===== src/rtl/branch_step_ctrl.sv =====
// branch_step_ctrl: hardwired T0..T6 fetch + conditional-branch step sequencer (optional MEM_WAIT_EN: T1 waits for mem_ready)
module branch_step_ctrl #(
  parameter int DATA_W = 32,
  parameter logic [4:0] OPC_BR = 5'b10010,
  parameter int OPC_MSB = 31,
  parameter int C2_LSB = 19
) (
  input  logic              Clock,
  input  logic              Clear,
  input  logic              start,
  input  logic              mem_ready,
  input  logic [DATA_W-1:0] bus,
  input  logic [DATA_W-1:0] ir,
  output logic              PCout,
  output logic              MARin,
  output logic              IncPC,
  output logic              Zin,
  output logic              Read,
  output logic              MDRin,
  output logic              PCin,
  output logic              MDRout,
  output logic              IRin,
  output logic              Gra,
  output logic              Rout,
  output logic              CONin,
  output logic              Yin,
  output logic              Cout,
  output logic              ZLOout,
  output logic              con,
  output logic              busy,
  output logic              done,
  output logic              illegal
);
  typedef enum logic [2:0] {IDLE, T0, T1, T2, T3, T4, T5, T6} state_t;
  state_t state, state_n;
  logic illegal_q;
  logic first_t1;
  logic opc_ok;
  logic cond;
  logic [1:0] c2;
  logic unused_bits;
  assign opc_ok = ir[OPC_MSB -: 5] == OPC_BR;
  assign c2 = ir[C2_LSB+1:C2_LSB];
  assign cond = c2[1] ? (bus[DATA_W-1] == c2[0]) : ((bus == '0) ^ c2[0]);
  assign unused_bits = ^{ir, mem_ready};
  // state register, CON flip-flop, illegal pulse and first-T1 marker
  always_ff @(posedge Clock or posedge Clear) begin
    if (Clear) begin
      state     <= IDLE;
      con       <= 1'b0;
      illegal_q <= 1'b0;
      first_t1  <= 1'b1;
    end else begin
      state     <= state_n;
      con       <= (state == T3) ? cond : con;
      illegal_q <= (state == T2) && !opc_ok;
      first_t1  <= state != T1;
    end
  end
  // next-step sequencing
  always_comb begin
    state_n = IDLE;
    case (state)
      IDLE: state_n = start ? T0 : IDLE;
      T0:   state_n = T1;
`ifdef MEM_WAIT_EN
      T1:   state_n = mem_ready ? T2 : T1;
`else
      T1:   state_n = T2;
`endif
      T2:   state_n = opc_ok ? T3 : IDLE;
      T3:   state_n = T4;
      T4:   state_n = T5;
      T5:   state_n = T6;
      T6:   state_n = start ? T0 : IDLE;
      default: state_n = IDLE;
    endcase
  end
  // Moore strobe decode; PCin in T1 only on its first cycle so PC increments once
  always_comb begin
    PCout   = (state == T0) || (state == T4);
    MARin   = state == T0;
    IncPC   = state == T0;
    Zin     = (state == T0) || (state == T5);
    Read    = state == T1;
    MDRin   = state == T1;
`ifdef MEM_WAIT_EN
    PCin    = ((state == T1) && first_t1) || ((state == T6) && con);
`else
    PCin    = (state == T1) || ((state == T6) && con);
`endif
    MDRout  = state == T2;
    IRin    = state == T2;
    Gra     = state == T3;
    Rout    = state == T3;
    CONin   = state == T3;
    Yin     = state == T4;
    Cout    = state == T5;
    ZLOout  = state == T6;
    busy    = state != IDLE;
    done    = state == T6;
    illegal = illegal_q;
  end
endmodule


===== config.mk =====
export PLATFORM = asap7
export DESIGN_NAME = branch_step_ctrl
export DESIGN_NICKNAME = d
export VERILOG_FILES = /design/src/rtl/branch_step_ctrl.sv
export SDC_FILE = /design/constraint.sdc
export NUM_CORES = 1
export LEC_CHECK = 0
export ABC_AREA = 1
export ABC_CLOCK_PERIOD_IN_PS = 190
export BUFFER_PORTS_ARGS = -buffer_cell BUFx2_ASAP7_75t_R
export CAP_MARGIN = 20
export CORE_ASPECT_RATIO = 1.4
export CORE_MARGIN = 1
export CORE_UTILIZATION = 25
export CORNER = TC
export DETAILED_ROUTE_END_ITERATION = 10
export GPL_TIMING_DRIVEN = 0
export PLACE_DENSITY = 0.72
export SYNTH_ARGS = -nofsm -noshare
export SYNTH_HDL_FRONTEND = slang
export SYNTH_SLANG_ARGS = --single-unit

===== constraint.sdc =====
# times in ps, capacitances in fF
create_clock -name Clock -period 190 [get_ports Clock]
set_input_delay 38 -clock Clock [delete_from_list [all_inputs] [get_ports Clock]]
set_output_delay 38 -clock Clock [all_outputs]
set_load 1 [all_outputs]

==> results.md, run 1 <==
* Status: finished, violations left
* Failing checks: setup timing
* Top-count cell post-synth: NOR2x1
* Crit-path slowest cell: DFFASRHQNx1
* Final #Nets at 228
* Final Slew Violations at 0
* Final WS setup at -59.2 ps
* Share of the synthesized area in the top cell type at 22.5%
* Post-Syn Instances at 80
* Largest cells by area after synthesis: DFFASRHQNx1, NOR2x1, NAND2x1
* Final Cycle Share at 131%
* Top Ports at 87
* H-tree levels at 1
* Max cap viols at 0
* VDD IR max at 9230 µV
* Vias in the first global route at 1027
* Clock Power Share at 9.7%
* IO Port Bufs at 60
* Crit path launch type: flip-flop
* Crit path time final at 249 ps
* Sequential share of the synthesized area at 22.5%
* Comb pwr share at 75.4%
* FMAX at 4.01 GHz
* Most used cell, CP: BUFx6f
* Finished Layout Cells at 209
* Worst-margin pin slew at about 43 ps
* Final number of setup-violating endpoints at 20
* CTS root buf: BUFx2
* # rows at 25
* Ratio of cells with drive above 1 in the final layout at 61.6%
* Leak pwr at 0.0162 µW
* Most common library cells after synthesis: NOR2x1, NAND2x1, BUFx2, INVx1, AND3x1
* Register bit total from synthesis at 5
* Power Density at 20700 nW/µm²
* DR vias/cell at roughly 4.4
* Antenna-violating nets left at 0
* Die ar. at 61.3 µm²
* Clock Latency Late Sink at around 36 ps
* Worst Setup Slack post-DPL at -36.3 ps
* TritonCTS clock tree: built
* Asr flop ratio synth at 100%
* Area grow syn2layout at 101%
* Post-Syn Area per Cell at roughly 0.11 µm²
* Critical path's top delay family: buffers and inverters
* Worst path arrival time at 211 ps
* Remaining Overflow, GRT at 0
* Core Region at between 30 and 40 µm²
* Effective utilization at floorplan at 25.7%
* Critical-path maximum fanout at 6
* Synthesized area at 8.44 µm²
* Placed Cells at 194
* Buf/Inv on CP at 3
* Cts hold-fix bufs at 0
* Netlist cell types at 20
* RSZ-0062 raised after global routing: true
* RD Place Congestion at 0.511
* Max incr delay on CP at 60 ps
* Cell Chain, Critical Path: BUFx6f > BUFx6f > NOR2x2 > AND2x4 > AO21x1 > BUFx3
* Setup slack, reg-to-reg at -31 ps
* Global-route wire length before repair at 412 µm
* CTS Buf Count at 3
* Hold crit path type: in2async
* R2R Path End: state[0]
* Crit. End Element: output pin
* Hold Fails Final Rpt at 0
* Routed len/inst at between 1 and 1.5 µm
* Detail Placement HPWL at between 200 and 250 µm
* Die width at a little under 7 µm
* Routed WL at 257 µm
* P_int at 228 µW
* Critical path required time at 152 ps
* Normalized max-slew margin at 86.6%
* Register share of total power at 14.9%
* Clock Path Buffers at 2
* Net Switching at 123 µW
* GR Util All Layers at 5.27%
* Worst Skew at 1.62 ps
* Synth area leader: DFFASRHQNx1
* Sw frac at a little over a third
* Drt drc at 0
* Via count at 927
* Clock transition at the registers of the reported paths at 12 ps
* R2R cell count at 7
* R2r startpoint: state[0]
* Clk sinks at 5
* Critical Setup Path Class: reg2out
* Number of iterations in the first detailed-routing pass at 2
* Die height at 8.88 µm
* ANT cells at 0
* Largest net degree at the start of global routing at 8
* Predominant post-synthesis flop cell: DFFASRHQNx1
* 1st-iter DRT viols at 12
* Yosys Warn Count at 1
## state kept, by name (all words and copies together), names as in the netlist
name     flops
state        3
illegal      1
con          1
## layout make-up
cell class	instances	area [µm²]
timing repair buffer	72	6.07
multi-input combinational	56	5.63
inverter	9	0.437
clock buffer	4	0.292
buffer	8	0.948
tie	5	0.219
sequential	5	1.90
tap	50	1.46
fill	196	15.9
## power groups by stage
stage	sequential, µW	clock, µW	combinational (µW)
after CTS	52.8	34.3	241
after detailed placement	53.6	0	191
final	52.5	34.1	265
after global routing	53.2	36.2	277
after global placement	53.3	0	189
after floorplan	52.6	0	124
## worst max-delay path by stage
stage	from	endpoint	slack [ps]	depth (start not counted)
4_1_cts	state[0]	PCin	-59	6
5_1_grt	state[0]	PCin	-67	6
6_report	state[0]	PCin	-59	6
3_3_place_gp	state[2]	Rout	-36	5
3_5_place_dp	state[2]	Rout	-36	5
2_1_floorplan	state[2]	Gra	-12	4
## cell families after synthesis
logic type	Yosys count	share of synthesized area, %
AOI/OAI and AO/OA	8	10.4
DFF	5	22.5
other	1	0.518
buffers and inverters	18	14.5
and+or+nand+nor	48	52.2
## timing repair
item	in CTS	in global routing
setup buffers	8	4
gates resized for setup	20	9
pin swaps	2	2
setup endpoints to repair	19	19
cloned	0	0
## per-stage QoR
stage / utilization, % / TNS [ps] / hold slack [ps] / area, µm² / total power, µW
floorplan: - / -26.5 / 27.5 / 8.66 / 177
global placement: 44.2 / -190 / 46.9 / 14.5 / 242
detailed placement: 44.2 / -211 / 47.2 / 14.5 / 245
CTS: 49.4 / -785 / 8.51 / 16.2 / 328
global route: 51.6 / -979 / 8.09 / 16.9 / 366
finish: 51.6 / -839 / 8.42 / 16.9 / 351
## layer usage
metal | global-route usage [%] | wire length, µm
M2 | 7.42 | 74
M4 | 5.26 | 43
M6 | 0 | 0
M5 | 2.97 | 24
M7 | 0 | 0
M3 | 10.4 | 114
## cells in the final DEF (no fill, tap or decap), drive strengths merged
cell	n
AND2	5
AND3	6
AO21	3
AO221	1
AOI21	1
BUF	84
DFFASRHQN	5
INV	9
NAND2	10
NAND3	1
NOR2	20
OAI21	3
OR2	3
OR3	2
OR4	1
TIEHI	5
Note: power is estimated with default switching activity, not from simulation.
==> run 2: changes to the inputs <==
ABC_AREA = 0   (was 1)
PLACE_DENSITY = 0.77   (was 0.72)
TNS_END_PERCENT = 50   (was default)
==> run 2 against run 1 <==
The run still ends with setup timing unresolved. Non-clock buffer count stayed put. Cell count down 10%. Clock power is 2% lower. Routed wire length decreased by 7.0%. Setup slack worse by 0.38 ps. Area after synthesis shrank 17%. Via count is 4.7% lower. Synthesized cell count is 19% lower. Sequential cell count unchanged. Largest power group unchanged. Highest routed layer unchanged.
==> results.md, run 2 <==
* Final Cycle Share at 131%
* Commonest non-fill, non-tap cell in the layout: BUFx2
* Reg with most FFs: state
* ANT cells at 0
* Crit. End Element: output pin
* Most frequent cells in the layout: BUFx2, BUFx3, BUFx6f
* Max FFs per register at 3
* Global-route wire length before repair at 375 µm
* Net Switching at 122 µW
* Synthesized area at 6.98 µm²
* Remaining Overflow, GRT at 0
* Die ar. at 53.4 µm²
* Routed WL at between 200 and 250 µm
* Failing checks: setup timing
* IO Port Bufs at 60
* Sw frac at roughly a third
* H-tree levels at 1
* Status: finished, violations left
* GR Util All Layers at approximately 5.5%
* Footprint of the multi-input gates at 3.94 µm²
* Area grow syn2layout at 120%
* Largest net degree at the start of global routing at 9
* Vias in the first global route at ~1000
* Clock Latency Late Sink at approximately 35 ps
* Share of the synthesized area in the top cell type at 27.1%
* Cts hold-fix bufs at 0
* Clock transition at the registers of the reported paths at 12 ps
* Detail Placement HPWL at approximately 210 µm
* Netlist cell types at 25
* Worst Setup Slack post-DPL at -48.3 ps
* Max cap viols at 0
* VDD IR max at 11400 µV
* Via count at between 800 and 900
* M2 usage at 7.86%
* 1st-iter DRT viols at 1
* DR vias/cell at 4.70
* Hold Fails Final Rpt at 0
* RD Place Congestion at 0.540
* Final #Nets at 213
* Antenna-violating nets left at 0
* Normalized max-slew margin at between 80 and 90%
* Critical Setup Path Class: reg2out
* M3 Usage GRT at between 10% and 20%
* Register area at 1.90 µm²
* Routed len/inst at 1.27 µm
* RSZ-0062 raised after global routing: true
* Clock Power Share at 8.9%
* Final Util at 58.5%
* M4 Usage GRT at 4.11%
* Crit-path slowest cell: DFFASRHQNx1
* Largest cells by area after synthesis: DFFASRHQNx1, OR4x1, INVx1
* CTS Buf Count at 3
* Die height at a little over 8 µm
* TritonCTS clock tree: built
* Yosys Warn Count at 1
* Synth area leader: DFFASRHQNx1
* P_int at 255 µW
* Top-count cell post-synth: INVx1
* Predominant post-synthesis flop cell: DFFASRHQNx1
* CTS root buf: BUFx2
* Max incr delay on CP at 58 ps
* Gr busiest metal: M3
* Post-Syn Area per Cell at 0.107 µm²
* Critical path required time at between 150 and 200 ps
* Worst Skew at 1.51 ps
* Crit path launch type: flip-flop
* Effective utilization at floorplan at a little over a quarter
* Register bit total from synthesis at 5
* Final WS setup at -59.6 ps
* Leak pwr at between 0.015 and 0.02 µW
* Die width at 6.47 µm
* Comb pwr share at approximately three quarters
* Number of iterations in the first detailed-routing pass at 2
* Sequential share of the synthesized area at around 27%
* Final number of setup-violating endpoints at 19
* Asr flop ratio synth at 100%
* Drt drc at 0
* Hold crit path type: in2async
* Core Region at 26.3 µm²
* Most used cell, CP: BUFx6f
* Power Density at about 25000 nW/µm²
* Setup TNS at -783 ps
* Clock Path Buffers at 2
* Final Slew Violations at 0
* Clk sinks at 5
* # rows at 22
* Worst-margin pin slew at between 40 and 50 ps
* Cell Chain, Critical Path: BUFx6f > INVx4 > OR3x2 > INVx2 > BUFx3 > BUFx6f
* Critical-path maximum fanout at 5
* Most common library cells after synthesis: INVx1, BUFx2, OR4x1, AND3x1, DFFASRHQNx1
* Register share of total power at 14.4%
* Worst path arrival time at 212 ps
* Top Ports at 87
* Ratio of cells with drive above 1 in the final layout at 70.8%
* FMAX at between 4 and 5 GHz
* Crit path time final at 250 ps
* Post-Syn Instances at 65
* Layout filler cell count at 156
## run 2: cell count changes after synthesis, sizes merged, moves of 4 or more
cell   delta
NAND2     -9
OR4       +6
OR5       +4
INV       +5
NOR2     -19
## run 2: power by group through the flow
stage	logic (µW)	registers [µW]	clock network (µW)
final	289	54.3	33.5
after global routing	302	55.0	35.9
after CTS	257	54.6	33.9
after detailed placement	198	54.8	0
after global placement	195	54.5	0
after floorplan	131	53.9	0
## run 2: repair_timing
item / in CTS / in global routing
setup buffers: 6 / 5
resized for setup: 21 / 13
pin swaps: 6 / 3
setup endpoints to repair: 18 / 18
## run 2: path summary, 6_finish.rpt
path,startpoint,to,slack (ps),cells after the start
max reg2reg,state[1],con,-37,7
min in group Clock,start,state[0],41,3
min,Clear,illegal,8,2
min reg2reg,con,con,83,2
max,state[1],Gra,-60,6
max in group asynchronous,Clear,state[0],171,2
## run 2: critical path: cells and delay by family, from the launching register on
kind / cells / cell delay [ps]
buffers and inverters: 5 / 79
DFF: 1 / 58
and+or+nand+nor: 1 / 37
## run 2: area by class of cell
cell class | count | area share (%)
Timing Repair Buffer | 71 | 38.5
Multi-Input combinational cell | 36 | 25.6
Sequential cell | 5 | 12.3
Tap cell | 44 | 8.34
Buffer | 9 | 6.92
Inverter | 14 | 5.02
Clock buffer | 4 | 1.90
Tie cell | 5 | 1.42
## run 2: metrics by stage
stage          hold slack, ps  instance area (µm²)  power (µW)  cells
2_1_floorplan            27.5                 7.33         185     69
3_3_place_gp             46.2                 13.0         250    173
3_5_place_dp             46.3                 13.0         253    173
4_1_cts                  7.91                 14.5         346    183
5_1_grt                  7.72                 15.4         393    188
6_report                 7.80                 15.4         377    188
## run 2: cells by family after synthesis
family                 after synthesis  share of synthesized area, %
AND/OR/NAND/NOR                     28                          39.0
buffers and inverters               23                          19.2
AO/OA/AOI/OAI                        7                          11.7
flip-flops                           5                          27.1
XOR/XNOR                             1                          2.30
other                                1                         0.626
## run 2: routing by layer
metal  part of all wire (%)  wire, µm
M5                       10        24
M3                       46       111
M4                       14        34
M7                        0         0
M2                       28        68
M6                        0         0
==> run 3: changes to the inputs <==
ABC_CLOCK_PERIOD_IN_PS = 230   (was 190)
CORE_UTILIZATION = 30   (was 25)
PLACE_DENSITY = 0.85   (was 0.77)
RECOVER_POWER = 25   (was default)
clock period = 230 ps   (was 190 ps; I/O delays follow)
==> run 3 against run 2 <==
The flow still finishes with violations (setup timing). Largest power group unchanged. Die area fell by 12%. Register-to-register slack improved by 37 ps. Routed wire length fell by 2.1%. Clock skew rose by 0.56 ps. Sequential share of layout area rose by 1.1 points.
==> results.md, run 3 (synthesis gave the netlist of run 2 again) <==
* Leak pwr at between 0.01 and 0.015 µW
* RSZ-0062 raised after global routing: true
* Most frequent cells in the layout: BUFx2, BUFx3, INVx1
* Failing checks: setup timing
* Global-route wire length before repair at 372 µm
* RD Place Congestion at 0.542
* R2r startpoint: state[0]
* Crit path launch type: flip-flop
* Area after DPL at ~13 µm²
* Crit. End Element: output pin
* Critical-path maximum fanout at 3
* Status: finished, violations left
* R2R Path End: con
* Vias in the first global route at 978
* Final Slew Violations at 0
* R2R cell count at 7
* Hold Fails Final Rpt at 0
* Setup slack, reg-to-reg at ~0.39 ps
* Top Ports at 87
* Clock transition at the registers of the reported paths at ~13 ps
* Critical path required time at 184 ps
* DR vias/cell at 4.74
* Worst Skew at 2.07 ps
* Number of iterations in the first detailed-routing pass at 3
* Routed WL at 234 µm
* CTS root buf: BUFx2
* Final #Nets at 207
* FMAX at 3.80 GHz
* Crit path time final at between 200 and 300 ps
* Worst-margin pin slew at 41.7 ps
* # rows at 20
* Final WS setup at -33.0 ps
* VDD IR max at 7330 µV
* H-tree levels at 1
* Normalized max-slew margin at between 80 and 90%
* Remaining Overflow, GRT at 0
* Final Util at 64.7%
* Area grow syn2layout at 102%
* Detail Placement HPWL at 207 µm
* TritonCTS clock tree: built
* CTS Buf Count at 3
* Hold crit path type: in2async
* Commonest non-fill, non-tap cell in the layout: BUFx2
* Final instance area at 14.1 µm²
* Worst path arrival time at 217 ps
* Die height at 7.71 µm
* Setup TNS at -271 ps
* Clock Path Buffers at 2
* IO Port Bufs at 60
* Via count at 843
* Die width at 6.08 µm
* Smallest hold slack at 15.6 ps
* Clock Latency Late Sink at ~36 ps
* Effective utilization at floorplan at 31.9%
* Ratio of cells with drive above 1 in the final layout at 68.1%
* GR Util All Layers at 6.38%
* Die ar. at 46.8 µm²
* Core Region at between 20 and 25 µm²
* Clk sinks at 5
* Critical Setup Path Class: reg2out
* 1st-iter DRT viols at 9
* Max FFs per register at 3
* Power Density at 19200 nW/µm²
* Drt drc at 0
* Largest net degree at the start of global routing at 9
* Final number of setup-violating endpoints at 16
* Cts hold-fix bufs at 0
* Reg with most FFs: state
* Final Cycle Share at 114%
* Worst Setup Slack post-DPL at -19.6 ps
* Antenna-violating nets left at 0
* Max cap viols at 0
* Routed len/inst at 1.31 µm
* ANT cells at 0
-- run 3: changes by cell type in the layout (fill, tap and decap cells not counted) --
| cell | previous run | this run |
|---|---|---|
| INVx4 | 3 | 0 |
| AND3x1 | 4 | 5 |
| INVx1 | 9 | 10 |
| INVx2 | 2 | 1 |
| AND3x4 | 1 | 0 |
| BUFx6f | 12 | 6 |
| INVx3 | 0 | 3 |
| BUFx3 | 19 | 14 |
| BUFx2 | 53 | 58 |
-- run 3: report_power, final --
| group | internal [µW] | switching (µW) |
|---|---|---|
| logic | 123 | 75.5 |
| registers | 39.3 | 5.77 |
| clock network | 17.4 | 10.7 |
-- run 3: final cells by class --
cell class	count	area, µm²
tap	40	1.17
buffer	9	0.889
tie	5	0.219
multi-input combinational	36	3.82
clock buffer	4	0.292
fill	134	7.73
timing repair buffer	65	5.15
inverter	14	0.714
sequential	5	1.90
-- run 3: timing repair --
| item | in CTS | in global routing |
|---|---|---|
| endpoints found under the setup margin | 16 | 17 |
| resized for setup | 19 | 4 |
| pin swaps | 5 | 1 |
| setup buffers | 5 | 0 |
-- run 3: worst max-delay path, stage by stage (launching register included) --
cell and delay (ps):
DFFASRHQNx1 63, BUFx6f 26, BUFx6f 17, OR3x1 29, INVx2 11, AO21x1 18
BUFx3 17
-- run 3: worst max path at each step --
stage	start	end	slack, ps	cells past startpoint
global route	state[0]	PCin	-39	6
finish	state[0]	PCin	-33	6
detailed placement	ir[20]	con	-20	6
floorplan	state[1]	con	0.8	7
global placement	ir[20]	con	-16	6
CTS	state[0]	PCin	-29	6
-- run 3: layer usage --
layer | wire [µm] | share of wire (%) | GRT usage (%) | vias to the layer above
M7 | 0 | 0 | 0 | -
M6 | 0 | 0 | 0 | 0
M5 | 25 | 11 | 4.28 | 0
M4 | 46 | 20 | 6.09 | 25
M3 | 110 | 47 | 13.6 | 69
M2 | 52 | 22 | 7.50 | 390
M1 | - | - | - | 359
-- run 3: through the flow --
stage / std cells / power, µW
finish: 178 / 272
global route: 178 / 283
CTS: 178 / 271
detailed placement: 169 / 202
global placement: 169 / 200
floorplan: 69 / 146
